File: src/rtl/ds_sample_scheduler_if.sv
// Sample write stream into the scheduler FIFO: valid/ready handshake.
interface ds_sample_scheduler_if #(
    parameter int IN_BITS = 16
);
    logic               in_valid;
    logic [IN_BITS-1:0] in_data;
    logic               in_ready;

    modport master (output in_valid, output in_data, input  in_ready);
    modport slave  (input  in_valid, input  in_data, output in_ready);
endinterface

File: src/rtl/ds_sample_scheduler.sv
// Sample scheduler for the delta-sigma PW modulator: FIFO-buffered samples,
// held for (hold_count+1) PWM periods each, with IDLE/PRIME/RUN start-up.
module ds_sample_scheduler #(
    parameter int IN_BITS     = 16,
    parameter int FIFO_AW     = 2,
    parameter int HOLD_BITS   = 8,
    parameter int PRIME_LEVEL = 2
) (
    input  logic                 clk,
    input  logic                 reset,
    input  logic                 enable,
    ds_sample_scheduler_if.slave smp,
    input  logic [HOLD_BITS-1:0] hold_count,
    input  logic                 underrun_mute,
    input  logic                 pulse_done,
    output logic [IN_BITS-1:0]   u,
    output logic                 reset_lfsr,
    output logic                 running,
    output logic [FIFO_AW:0]     fifo_level,
    output logic                 underrun,
    input  logic                 underrun_clear
);
    localparam int DEPTH = 1 << FIFO_AW;
    localparam logic [FIFO_AW:0] PRIME_LVL = PRIME_LEVEL[FIFO_AW:0];

    typedef enum logic [1:0] {IDLE, PRIME, RUN} state_t;
    state_t state;

    logic [IN_BITS-1:0]   mem [DEPTH];
    logic [FIFO_AW-1:0]   wr_ptr, rd_ptr;
    logic [HOLD_BITS-1:0] cnt;
    logic                 full, empty, wr, pop, flush;

    // Level never exceeds DEPTH, so its MSB alone marks full.
    assign full         = fifo_level[FIFO_AW];
    assign empty        = (fifo_level == '0);
    assign smp.in_ready = !full;
    assign wr           = smp.in_valid && !full;

    always_comb begin
        pop   = 1'b0;
        flush = 1'b0;
        case (state)
            PRIME: begin
                if (!enable)                      flush = 1'b1;
                else if (fifo_level >= PRIME_LVL) pop   = 1'b1;
            end
            RUN: begin
                if (!enable)                                     flush = 1'b1;
                else if (pulse_done && cnt == '0 && !empty)      pop   = 1'b1;
            end
            default: ;
        endcase
    end

    always_ff @(posedge clk) begin
        if (wr) mem[wr_ptr] <= smp.in_data;
    end

    // A flush also discards any write accepted in the same cycle.
    always_ff @(posedge clk) begin
        if (reset || flush) begin
            wr_ptr     <= '0;
            rd_ptr     <= '0;
            fifo_level <= '0;
        end else begin
            if (wr)  wr_ptr <= wr_ptr + FIFO_AW'(1);
            if (pop) rd_ptr <= rd_ptr + FIFO_AW'(1);
            case ({wr, pop})
                2'b10:   fifo_level <= fifo_level + (FIFO_AW+1)'(1);
                2'b01:   fifo_level <= fifo_level - (FIFO_AW+1)'(1);
                default: ;
            endcase
        end
    end

    always_ff @(posedge clk) begin
        if (reset) begin
            state      <= IDLE;
            u          <= '0;
            cnt        <= '0;
            reset_lfsr <= 1'b0;
            running    <= 1'b0;
            underrun   <= 1'b0;
        end else begin
            reset_lfsr <= 1'b0;
            underrun   <= underrun & ~underrun_clear;
            case (state)
                IDLE: begin
                    u       <= '0;
                    cnt     <= '0;
                    running <= 1'b0;
                    if (enable) begin
                        state      <= PRIME;
                        reset_lfsr <= 1'b1;
                    end
                end
                PRIME: begin
                    if (!enable) begin
                        state <= IDLE;
                        u     <= '0;
                        cnt   <= '0;
                    end else if (pop) begin
                        u       <= mem[rd_ptr];
                        cnt     <= hold_count;
                        state   <= RUN;
                        running <= 1'b1;
                    end
                end
                RUN: begin
                    if (!enable) begin
                        state   <= IDLE;
                        u       <= '0;
                        cnt     <= '0;
                        running <= 1'b0;
                    end else if (pulse_done) begin
                        if (cnt != '0) begin
                            cnt <= cnt - HOLD_BITS'(1);
                        end else begin
                            cnt <= hold_count;
                            if (!empty) begin
                                u <= mem[rd_ptr];
                            end else begin
                                underrun <= 1'b1;
                                if (underrun_mute) u <= '0;
                            end
                        end
                    end
                end
                default: begin
                    state   <= IDLE;
                    u       <= '0;
                    cnt     <= '0;
                    running <= 1'b0;
                end
            endcase
        end
    end
endmodule

File: src/flat_wrapper.sv
// flat-port wrapper written by rule: the top's interface ports become plain ports
module ds_sample_scheduler_flat 
#(
    parameter int IN_BITS     = 16,
    parameter int FIFO_AW     = 2,
    parameter int HOLD_BITS   = 8,
    parameter int PRIME_LEVEL = 2
)
  (clk, reset, enable, hold_count, underrun_mute, pulse_done, u, reset_lfsr, running, fifo_level, underrun, underrun_clear, smp_in_valid, smp_in_data, smp_in_ready);
  ds_sample_scheduler_if #(.IN_BITS(IN_BITS)) smp_i ();
  input  logic clk;
  input  logic reset;
  input  logic enable;
  input  logic [HOLD_BITS-1:0] hold_count;
  input  logic underrun_mute;
  input  logic pulse_done;
  output logic [IN_BITS-1:0] u;
  output logic reset_lfsr;
  output logic running;
  output logic [FIFO_AW:0] fifo_level;
  output logic underrun;
  input  logic underrun_clear;
  input wire logic [$bits(smp_i.in_valid)-1:0] smp_in_valid;
  input wire logic [$bits(smp_i.in_data)-1:0] smp_in_data;
  output wire logic [$bits(smp_i.in_ready)-1:0] smp_in_ready;
  assign smp_i.in_valid = smp_in_valid;
  assign smp_i.in_data = smp_in_data;
  assign smp_in_ready = smp_i.in_ready;
  ds_sample_scheduler #(.IN_BITS(IN_BITS), .FIFO_AW(FIFO_AW), .HOLD_BITS(HOLD_BITS), .PRIME_LEVEL(PRIME_LEVEL)) u_core (.clk(clk), .reset(reset), .enable(enable), .smp(smp_i), .hold_count(hold_count), .underrun_mute(underrun_mute), .pulse_done(pulse_done), .u(u), .reset_lfsr(reset_lfsr), .running(running), .fifo_level(fifo_level), .underrun(underrun), .underrun_clear(underrun_clear));
endmodule
File: config.mk
export PLATFORM = ihp-sg13g2
export DESIGN_NAME = ds_sample_scheduler_flat
export DESIGN_NICKNAME = d
export VERILOG_FILES = /design/src/rtl/ds_sample_scheduler_if.sv /design/src/rtl/ds_sample_scheduler.sv /design/src/flat_wrapper.sv
export SDC_FILE = /design/constraint.sdc
export NUM_CORES = 1
export LEC_CHECK = 0
export BUFFER_PORTS_ARGS = -buffer_cell sg13g2_buf_2
export CORE_MARGIN = 30
export CORE_UTILIZATION = 45
export CTS_CLUSTER_DIAMETER = 30
export DETAILED_ROUTE_END_ITERATION = 8
export PLACE_DENSITY = 0.65
export SYNTH_ARGS = -nofsm -noshare
export SYNTH_HDL_FRONTEND = slang
export SYNTH_SLANG_ARGS = --single-unit
File: constraint.sdc
create_clock -name clk -period 1.31 [get_ports clk]
set_input_delay 0.0655 -clock clk [delete_from_list [all_inputs] [get_ports clk]]
set_output_delay 0.0655 -clock clk [all_outputs]
set_load 0.01 [all_outputs]
; ---- Yosys cells after proc, flatten, opt, wreduce, memory -nomap -nowiden
; Memories as Yosys holds them, arrays and structs flattened. A register that Yosys moved wholly into a read port is not among the register bits.
; Index checks and enable logic that the tools add are counted.
[classes]
reduce_logical = 17
n_lt_le_gt_ge = 1
add_sub_neg = 5
n_mux = 41
bitwise_logic = 3
eq_ne = 12
[ops]
columns = op, count
row1 = $mux W16, 7
row2 = $mux W8, 5
row3 = $pmux W16 S2, 1
row4 = $mux W1, 17
row5 = $pmux W8 S2, 1
row6 = $mux W2, 6
row7 = $logic_not A8 Y1, 1
row8 = $reduce_bool A8 Y1, 1
row9 = $sub A8 B1 Y8 const B, 1
row10 = $ne A2 B2 Y1 const B, 3
row11 = $ne A3 B3 Y1 const B, 2
row12 = $pmux W2 S3, 1
row13 = $pmux W3 S2, 1
row14 = $reduce_and A3 Y1, 2
row15 = $add A2 B1 Y2 const B, 2
row16 = $eq A2 B1 Y1 const B, 2
row17 = $eq A2 B2 Y1 const B, 2
row18 = $ne A4 B4 Y1 const B, 1
row19 = $pmux W1 S2, 2
row20 = $reduce_and A4 Y1, 1
row21 = $reduce_or A2 Y1, 2
row22 = $add A3 B1 Y3 const B, 1
row23 = $ge A3 B2 Y1 const B, 1
row24 = $logic_and A1 B1 Y1, 3
row25 = other kinds (11), 13
[word_totals]
word_cells = 89
output_inout_bits = 23
ram_bits = 64
n_memories = 1
register_bits = 36
inputBits = 31
[mem_list]
columns = memory, words, width, rd, rd_ports_with_merged_regs, wr, line_no
row1 = u_core.mem, 4, 16, 1, 1, 1, ds_sample_scheduler.sv:29  ; logic [IN_BITS-1:0] mem [DEPTH];

; ---- Longest topological paths before layout
; Gate-level depths: netlist of the first run.
[logic_depth]
ltp_word = 9
mapped_depth = 9
ltp_nobuf = 5

; ---- Least setup slack after synthesis of the first run
; OpenSTA, ideal clock, no wires.
[synth_timing]
path_kind = reg-to-reg
start = reg u_core.cnt[4]
end = reg u_core.u[10]
period_less_slack_ns = 1.176
stages_incl_launch_ff = 9
setup_slack_ns = 0.134
setup_time_ns = 0.126
required_time_ns = 1.184
n_path_buf = 3
arrival_ns = 1.049
cell_sequence = dfrbpq_1 -> buf_16 -> nor4_2 -> and2_2 -> a21o_2 -> buf_8 -> buf_16 -> nand4_1 -> a21oi_1
[synth_via]
elab_chain_cells = 8
word_cells_on_any_way = 10
cone_classes = eq/ne: 2 / mux: 3 / reduce/logical: 5
[synth_lines]
columns = item, line_no
row1 = from (decl), ds_sample_scheduler.sv:31  ; logic [HOLD_BITS-1:0] cnt;
row2 = from (signal assigned), ds_sample_scheduler.sv:105  ; cnt <= hold_count;
row3 = from (signal assigned), ds_sample_scheduler.sv:118  ; cnt <= cnt - HOLD_BITS'(1);
row4 = from (signal assigned), ds_sample_scheduler.sv:120  ; cnt <= hold_count;
row5 = $logic_not A8 Y1, ds_sample_scheduler.sv:50  ; else if (pulse_done && cnt == '0 && !empty) pop = 1'b1;
row6 = $logic_and A1 B1 Y1 (2 in a row), ds_sample_scheduler.sv:50
row7 = $mux W1, ds_sample_scheduler.sv:50
row8 = $mux W1, ds_sample_scheduler.sv:49  ; if (!enable) flush = 1'b1;
row9 = $pmux W1 S2, ds_sample_scheduler.sv:43  ; case (state)
row10 = $ne A3 B2 Y1 (no line), --
row11 = $reduce_and A4 Y1 (no line) *, --
row12 = to (signal assigned), ds_sample_scheduler.sv:104  ; u <= mem[rd_ptr];
row13 = to (signal assigned), ds_sample_scheduler.sv:122  ; u <= mem[rd_ptr];
row14 = to (decl), ds_sample_scheduler.sv:16  ; output logic [IN_BITS-1:0] u,
; Every way passes the cells marked *; elsewhere a longest branch is shown, timed or not.
; A chain may end at the register's enable or synchronous reset.

; ---- Worst setup path after layout of the first run
[layout_timing]
start = reg u_core.state[1]
end = reg u_core.u[15]
[layout_via]
elab_chain_cells = 4
word_cells_on_any_way = 9
cone_classes = eq/ne: 6 / mux: 2 / reduce/logical: 1
[layout_lines]
columns = item, line_no
row1 = from (decl), ds_sample_scheduler.sv:27  ; state_t state;
row2 = from (signal assigned), ds_sample_scheduler.sv:79  ; state <= IDLE;
row3 = from (signal assigned), ds_sample_scheduler.sv:94  ; state <= PRIME;
row4 = from (signal assigned), ds_sample_scheduler.sv:100  ; state <= IDLE;
row5 = $eq A2 B2 Y1 / $eq A2 B1 Y1 (equally long branches), "ds_sample_scheduler.sv:43, ds_sample_scheduler.sv:88"
row6 = $pmux W1 S2, ds_sample_scheduler.sv:43
row7 = $ne A3 B2 Y1 (no line), --
row8 = $reduce_and A4 Y1 (no line), --
; Parallel ways exist; a longest one is shown, timed or not.

==> reports/metrics.csv, run 1 <==
stage,metric,value,unit
status,status,"finished, violations left",
status,violations,max-fanout violations,
placed_design,dp_hpwl,12670,um
timing,min_period,1.206,ns
synthesis,syn_area,0.009168,mm^2
floorplan,ios,54,
power_and_ir_drop,swShare,16.54,%
critical_path,cp.required,1.47,ns
timing,fin_setup_tns,0,ns
timing,drv_fanout,1,
timing,period_share,92.04,%
power_and_ir_drop,sequentialPowerShare,59.3,%
routing,drc,0,
layout,fin_area,0.01141,mm^2
routing,first_pass_iters,4,
global_route,antenna_found_initial,0,
power_and_ir_drop,ir_worst_vdd,7.731,mV
timing,clock_skew,0.005312,ns
critical_path,path_buf_inv,2,
routing,viasPerCell,5.777,
placed_design,gp_congestion,0.5105,
layout,nNetsFinal,646,
timing,hold_viol,0,
power_and_ir_drop,p_per_area,801.0,mW/mm^2
power_and_ir_drop,pwr-share-clk,30.2,%
global_route,grt_max_degree,17,
synthesis,synth_warnings,1,
global_route,grt_pass1_vias,3817,
critical_path,crit_chain,nor2b_2 -> a22oi_1 -> nor2_1 -> buf_2 -> buf_4 -> o21ai_1 -> a21oi_1,
routing,drt_iter0_drc,148,
timing,worst_slack,0.1043,ns
floorplan,start_util,46.14,%
clocking,root_buffer,buf_8,
synthesis,ys_ff_latch,102,
floorplan,taps,0,
clocking,htreeDepth,4,
power_and_ir_drop,combinationalPowerShare,10.5,%
critical_path,cp-start-kind,flop,
synthesis,synth_cell_types,36,
timing,timing.final.max_slew_violations,0,
global_route,overflow,0,
power_and_ir_drop,p_leak,598.8,nW
timing,max_freq,829.4,MHz
placed_design,placed_area,0.01018,mm^2
clocking,clock-sinks,102,
critical_path,cp.arrival,1.37,ns
hold_path,worstHoldPathType,in -> reg,
placed_design,portBuffers,53,
critical_path,critical_path_class,reg -> reg,
timing,setup_viol,0,
timing,max-slew-margin-rel,89.10,%
routing,drt-total-wl,16260,um
critical_path,critPathSlowestCell,dfrbpq_1,
global_route,track_usage,5.324,%
layout,antenna_cells,0,
job,cap_violations,0,
routing,vias,3599,
critical_path,worst_path_largest_cell_delay,0.24,ns
power_and_ir_drop,p_switching,1.511,mW
layout,drive_gt1_share,15.89,%
power_and_ir_drop,p_int,7.628,mW
synthesis,ys_seq_area_share,54.50,%
synthesis,postSynthCellCount,406,
critical_path,crit_fanout,8,
clocking,cts_buffers,17,
routing,wire_per_inst,26.09,um
global_route,grt_pass1_wl,25620,um
critical_path,path_delay_family,simple AND/OR/NAND/NOR gates,
timing,rsz0062_at_grt,false,
floorplan,die_w,202.7,um
floorplan,core_area,0.01987,mm^2
layout,area_growth_syn_to_layout,24.46,%
clocking,cts.path.max_buffers,2,
clocking,cts_tree,built,
timing,hold_ws,0.01626,ns
floorplan,row_count,37,
timing,tightest_slew,0.2734,ns
clocking,clk_pin_slew,0.03,ns
critical_path,endpoint_kind,flop,
routing,ant_nets,0,
placed_design,dp_slack,0.03378,ns
layout,n_fill_cell,1051,
floorplan,dieArea,0.04110,mm^2
floorplan,die_h,202.7,um
synthesis,synth_area_per_cell,22.58,um^2
layout,final_core_util,57.42,%
clocking,clk_latency,0.29,ns
routing by layer:
metal / part of all wire (%) / GRT usage [%] / wire [um]
Metal5: 0 / 0 / 0
Metal4: 1.9 / 0.08440 / 301
Metal3: 44 / 8.511 / 7130
Metal2: 54 / 13.21 / 8825
placed cells by master, fill, tap and decap left out, types with 4 or more instances in the layout:
master         Yosys  routed
dlygate4sd3_1      0      23
tiehi              1     102
xnor2_1            4       4
nor2b_1            7       7
nor3_1             7       6
nand4_1           19      19
a21oi_1           33      33
buf_1              7      33
o21ai_1           34      34
a22oi_1            9       9
mux4_1            16      16
nand2b_1           7       6
mux2_1            65      65
nand3_1            4       4
a21o_1             5       4
inv_1              7      17
dfrbpq_1         102     102
buf_2             13      70
nor2_1            16      16
buf_16             2      16
nand2_1            5       5
registers in the layout (all words and copies together), names as in the netlist, named ones only:
name,cells
u_core.wr_ptr,2
u_core.u,16
u_core.mem,64
u_core.state,2
u_core.reset_lfsr,1
u_core.running,1
u_core.cnt,8
u_core.fifo_level,3
u_core.rd_ptr,2
u_core.underrun,1
power groups by stage:
stage	Sequential (mW)	Combinational, mW	Clock [mW]
floorplan	5.37	0.752	0
global placement	5.45	0.888	0
detailed placement	5.47	0.906	0
CTS	5.43	0.957	2.82
global route	5.48	1.05	2.92
finish	5.42	0.957	2.76
worst min-delay path: stages:
cell	delay, ns
buf_2	0.06
a22oi_1	0.08
a21oi_1	0.07
worst paths after layout:
check / end / from / slack (ns) / depth (start not counted)
worst min-delay path: u_core.cnt[3] / hold_count[3] / 0.02 / 3
worst max-delay path: u_core.u[15] / u_core.state[1] / 0.10 / 7
worst max register to register: u_core.u[15] / u_core.state[1] / 0.10 / 7
worst min register to register: u_core.underrun / u_core.underrun / 0.30 / 2
cell families after synthesis:
logic type / Yosys count / synth area share, %
flip-flops: 102 / 54.50
AND/OR/NAND/NOR: 89 / 9.737
AO/OA/AOI/OAI: 83 / 8.704
multiplexers: 81 / 19.51
buffers and inverters: 45 / 6.670
XOR/XNOR: 5 / 0.7916
other: 1 / 0.07916
per-stage QoR:
step                      instances  total power, mW
after floorplan                 507            6.121
after global placement          568            6.335
after detailed placement        568            6.373
after CTS                       617            9.203
after global routing            623            9.456
final                           623            9.140
cell usage after synthesis (all sizes together):
master  count  area [um^2]
a22oi       9        97.64
nand3b      2        25.40
tiehi       1        7.258
and3        3        38.10
inv         7        38.10
or4         1        14.52
o21ai      34        308.4
a21o        6        78.02
mux4       16        609.6
buf        38        573.4
or2         3        27.22
nand3       4        36.29
nor2       16        116.1
or3         2        25.40
xor2        1        14.52
xnor2       4        58.06
nor2b       9        88.91
and4        1        14.52
nor4        6        97.98
and2        4        38.10
nand2b      7        63.50
a21oi      34        313.9
dfrbpq    102         4997
nand4      19        206.8
nor3        7        63.50
mux2       65         1179
nand2       5        36.29
final cells by class:
type                            instances  area [um^2]  area share, %
Timing Repair Buffer                  127         1265          11.08
Multi-Input combinational cell        258         3567          31.26
Sequential cell                       102         4997          43.79
Inverter                                7        38.10         0.3339
Clock buffer                           17        749.3          6.567
Clock inverter                         10        54.43         0.4770
Tie cell                              102        740.3          6.487
timing repair:
action | CTS | global route
gates resized for setup | 0 | 4
setup endpoints to repair | 0 | 25
hold endpoints to repair | 71 | 1
hold buffers | 22 | 1
setup buffers | 0 | 5
Note: power is estimated with default switching activity, not from simulation.
==> inputs of run 2 (changes only) <==
--- a/config.mk
+++ b/config.mk
@@ -7,10 +7,10 @@
 export LEC_CHECK = 0
 export BUFFER_PORTS_ARGS = -buffer_cell sg13g2_buf_2
 export CORE_MARGIN = 30
-export CORE_UTILIZATION = 45
+export CORE_UTILIZATION = 59
 export CTS_CLUSTER_DIAMETER = 30
 export DETAILED_ROUTE_END_ITERATION = 8
-export PLACE_DENSITY = 0.65
+export PLACE_DENSITY = 0.82
 export SYNTH_ARGS = -nofsm -noshare
 export SYNTH_HDL_FRONTEND = slang
 export SYNTH_SLANG_ARGS = --single-unit
==> reports/metrics.csv, run 2 (synthesis gave the netlist of run 1 again) <==
stage,metric,value,unit
status,status,"finished, violations left",
status,violations,max-fanout violations,
critical_path,rr_worst_depth,6,
hold_path,worstHoldPathType,in -> reg,
critical_path,cp.required,1.52,ns
timing,timing.final.max_slew_violations,0,
routing,ant_nets,0,
floorplan,dieArea,0.03410,mm^2
layout,mostFrequentLayoutCells,"tiehi, dfrbpq_1, buf_2",
global_route,antenna_found_initial,0,
routing,drc,0,
clocking,clk_pin_slew,0.04,ns
timing,tightest_slew,0.2656,ns
timing,fin_setup_tns,0,ns
layout,top_register,u_core.mem,
timing,max-slew-margin-rel,89.41,%
layout,final_common_cell,tiehi,
critical_path,cp-start-kind,flop,
routing,vias,3732,
global_route,grt_max_degree,17,
placed_design,portBuffers,53,
layout,largestRegisters,"u_core.mem (64), u_core.u (16), u_core.cnt (8)",
critical_path,crit_fanout,6,
routing,viasPerCell,5.905,
timing,max_freq,794.1,MHz
layout,final_core_util,74.45,%
floorplan,core_area,0.01504,mm^2
layout,antenna_cells,0,
global_route,track_usage,6.698,%
power_and_ir_drop,p_per_area,725.5,mW/mm^2
global_route,overflow,0,
critical_path,path_delay_family,simple AND/OR/NAND/NOR gates,
timing,hold_ws,0.05654,ns
timing,period_share,96.13,%
clocking,clk_latency,0.34,ns
critical_path,cp.arrival,1.47,ns
placed_design,placed_area,0.01024,mm^2
clocking,cts_tree,built,
routing,first_pass_iters,4,
floorplan,die_h,184.7,um
critical_path,critPathSlowestCell,nor4_2,
clocking,cts.path.max_buffers,2,
critical_path,cp.depth,6,
routing,drt_iter0_drc,277,
job,cap_violations,0,
timing,setup_viol,0,
floorplan,ios,54,
floorplan,start_util,60.97,%
floorplan,row_count,32,
layout,drive_gt1_share,15.98,%
layout,area_growth_syn_to_layout,22.11,%
power_and_ir_drop,power,8.121,mW
layout,fin_area,0.01119,mm^2
hold_path,hold_depth,4,
layout,largest_reg_flops,64,
timing,clock_skew,0.003039,ns
clocking,clock-sinks,102,
critical_path,crit_chain,nor4_2 -> and2_2 -> a21o_2 -> buf_2 -> nand4_1 -> a21oi_1,
critical_path,endpoint_kind,flop,
floorplan,die_w,184.7,um
routing,wire_per_inst,26.81,um
global_route,grt_pass1_wl,25810,um
timing,min_period,1.259,ns
power_and_ir_drop,ir_worst_vdd,9.508,mV
clocking,root_buffer,buf_4,
placed_design,placed_cells,572,
layout,n_fill_cell,600,
layout,instances_no_fill,632,
floorplan,taps,0,
layout,nNetsFinal,655,
placed_design,gp_congestion,0.5031,
clocking,cts_buffers,17,
placed_design,dp_slack,0.02700,ns
power_and_ir_drop,p_leak,322.7,nW
global_route,grt_pass1_vias,3837,
placed_design,dp_hpwl,13020,um
timing,worst_slack,0.05070,ns
clocking,htreeDepth,4,
critical_path,worst_path_largest_cell_delay,0.24,ns
timing,hold_viol,0,
timing,drv_fanout,1,
critical_path,critical_path_class,reg -> reg,
routing,drt-total-wl,16950,um
critical_path,path_buf_inv,1,
[run 2: cell types whose count changed in the layout (fill, tap and decap cells not counted), sizes merged]
cell         before  now
dlygate4sd3      23   27
buf             121  126
[run 2: area by class of cell]
cell class                 count  area, um^2  share of cell area, %
inverter                       7       38.10                 0.3404
timing repair buffer         136        1408                  12.58
tie                          102       740.3                  6.613
clock inverter                10       54.43                 0.4862
clock buffer                  17       391.9                  3.501
sequential                   102        4999                  44.65
multi-input combinational    258        3563                  31.83
[run 2: worst reg2reg max path: stages (launching register included)]
cell and delay [ns]:
dfrbpq_1 0.18, nor4_2 0.24, and2_2 0.19, a21o_2 0.13
buf_2 0.13, nand4_1 0.16, a21oi_1 0.10
[run 2: layer usage]
metal,vias up,wire length [um],track usage [%]
Metal1,1923,-,-
Metal2,1690,9175,17.33
Metal3,117,7159,10.11
Metal4,2,598,0.1562
Metal5,-,13,0
[run 2: worst paths after layout]
| path | start | end | slack [ns] |
|---|---|---|---|
| worst max-delay path | u_core.cnt[4] | u_core.u[4] | 0.05 |
| worst min-delay path | hold_count[6] | u_core.cnt[6] | 0.06 |
| worst max register to register | u_core.cnt[4] | u_core.u[4] | 0.05 |
| worst min register to register | u_core.u[11] | u_core.u[11] | 0.31 |
[run 2: power breakdown]
group          total, mW  internal (mW)  switching, mW
combinational      0.998          0.620          0.378
clock               1.70          0.945          0.752
sequential          5.43           5.17          0.258
[run 2: timing repair]
item                       4_1_cts  5_1_grt
gates resized for setup          0        8
setup endpoints to repair        0       28
hold buffers                    27        0
setup buffers                    0        6
hold endpoints to repair        79        0
==> inputs of run 3 (changes only) <==
--- a/config.mk
+++ b/config.mk
@@ -10,7 +10,8 @@
 export CORE_UTILIZATION = 59
 export CTS_CLUSTER_DIAMETER = 30
 export DETAILED_ROUTE_END_ITERATION = 8
-export PLACE_DENSITY = 0.82
+export HOLD_SLACK_MARGIN = 0.06
+export PLACE_DENSITY = 0.84
 export SYNTH_ARGS = -nofsm -noshare
 export SYNTH_HDL_FRONTEND = slang
 export SYNTH_SLANG_ARGS = --single-unit
==> reports/metrics.csv, run 3 (synthesis gave the netlist of run 1 again) <==
stage,metric,value,unit
timing,drv_fanout,1,
timing,setup_viol,0,
clocking,cts_buffers,17,
hold_path,worstHoldPathType,in -> reg,
layout,largestRegisters,"u_core.mem (64), u_core.u (16), u_core.cnt (8)",
global_route,grt_use_metal3,10.56,%
layout,top_register,u_core.mem,
layout,antenna_cells,0,
status,status,"finished, violations left",
hold_path,whs_endpoint,u_core.u[11],
clocking,root_buffer,buf_4,
clocking,cts.path.max_buffers,2,
power_and_ir_drop,p_leak,321.1,nW
global_route,grt_pass1_wl,26030,um
global_route,grt_use_metal4,0.02603,%
global_route,track_usage,6.701,%
floorplan,row_count,32,
timing,hold_ws,0.1824,ns
placed_design,gp_congestion,0.5143,
floorplan,core_area,0.01504,mm^2
global_route,top_usage_layer,Metal2,
placed_design,portBuffers,53,
clocking,clock-sinks,102,
critical_path,cp.arrival,1.45,ns
timing,hold_viol,0,
layout,largest_reg_flops,64,
status,violations,max-fanout violations,
power_and_ir_drop,p_per_area,723.8,mW/mm^2
timing,max_freq,801.4,MHz
timing,tightest_slew,0.2623,ns
clocking,htreeDepth,4,
layout,fin_area,0.01123,mm^2
layout,multi_input_area,0.003571,mm^2
floorplan,start_util,60.97,%
routing,drc,0,
placed_design,dp_hpwl,12940,um
routing,viasPerCell,5.889,
critical_path,regToRegEndpoint,u_core.u[0],
timing,clock_skew,0.004700,ns
global_route,grt_max_degree,17,
critical_path,crit_start,u_core.cnt[0],
timing,fin_setup_tns,0,ns
layout,final_common_cell,tiehi,
routing,first_pass_iters,4,
layout,final_core_util,74.71,%
global_route,grt_util_metal2,16.90,%
critical_path,cp-start-kind,flop,
global_route,antenna_found_initial,0,
clocking,clk_pin_slew,0.04,ns
routing,ant_nets,0,
critical_path,cp.required,1.51,ns
critical_path,timing.rr.start,u_core.cnt[0],
hold_path,hold_depth,5,
timing,period_share,95.25,%
power_and_ir_drop,ir_worst_vdd,7.249,mV
floorplan,die_h,184.7,um
layout,instances_no_fill,631,
routing,wire_per_inst,26.48,um
critical_path,rr_worst_depth,6,
layout,drive_gt1_share,15.69,%
hold_path,min_from,underrun_mute,
floorplan,ios,54,
placed_design,placed_area,0.01024,mm^2
routing,drt_iter0_drc,223,
critical_path,r2r_setup_slack,0.06,ns
critical_path,endpoint_kind,flop,
timing,min_period,1.248,ns
clocking,cts_tree,built,
layout,mostFrequentLayoutCells,"tiehi, dfrbpq_1, mux2_1",
routing,vias,3716,
layout,regArea,0.005002,mm^2
layout,area_growth_syn_to_layout,22.54,%
critical_path,crit_fanout,8,
clocking,clk_latency,0.34,ns
global_route,grt_pass1_vias,3864,
layout,n_fill_cell,600,
critical_path,critical_path_class,reg -> reg,
timing,timing.final.max_slew_violations,0,
floorplan,dieArea,0.03410,mm^2
placed_design,placed_cells,569,
routing,drt-total-wl,16710,um
floorplan,die_w,184.7,um
timing,max-slew-margin-rel,89.54,%
floorplan,taps,0,
job,cap_violations,0,
layout,nNetsFinal,654,
global_route,overflow,0,
-- run 3: critical path, cell delays in order, from the launching register on --
cell and delay (ns):
dfrbpq_1 0.23, nor4_2 0.21, and2_2 0.17, a21o_2 0.12, buf_2 0.12, nand4_1 0.16, a21oi_1 0.11
-- run 3: metal layers --
metal | share of wire [%] | routed length (um)
Metal2 | 55 | 9114
Metal5 | 0.042 | 7
Metal3 | 44 | 7322
Metal4 | 1.6 | 261
-- run 3: worst max path at each step --
stage                            end  slack [ns]  depth (start not counted)
finish                   u_core.u[0]        0.06                          6
CTS                      u_core.u[8]        0.02                          6
global route             u_core.u[0]       -0.02                          6
detailed placement       u_core.u[8]        0.04                          6
floorplan               u_core.u[10]        0.13                          8
global placement    u_core.mem[1][3]        0.08                          5
-- run 3: per-stage QoR --
step | setup slack [ns] | power, mW
after CTS | 0.02483 | 8.143
final | 0.06217 | 8.131
after floorplan | 0.1345 | 6.121
after global routing | -0.01698 | 8.395
after global placement | 0.07631 | 6.328
after detailed placement | 0.04214 | 6.398
-- run 3: power breakdown --
part | switching (mW) | total [mW] | internal [mW]
registers | 0.263 | 5.43 | 5.17
logic | 0.378 | 0.997 | 0.619
clock network | 0.758 | 1.70 | 0.945
-- run 3: layout make-up --
type                    count  area share (%)
multi-input cells         258           31.78
tie cells                 102           6.589
flip-flops and latches    102           44.53
inverters                   7          0.3391
clock buffers              17           3.488
clock inverters            10          0.4845
repair buffers            135           12.79
-- run 3: repair_timing --
| action | 4_1_cts | 5_1_grt |
|---|---|---|
| hold buffers | 29 | 0 |
| endpoints found under the hold margin | 82 | 0 |
| endpoints found under the setup margin | 0 | 38 |
| setup buffers | 0 | 6 |
| resized for setup | 0 | 10 |
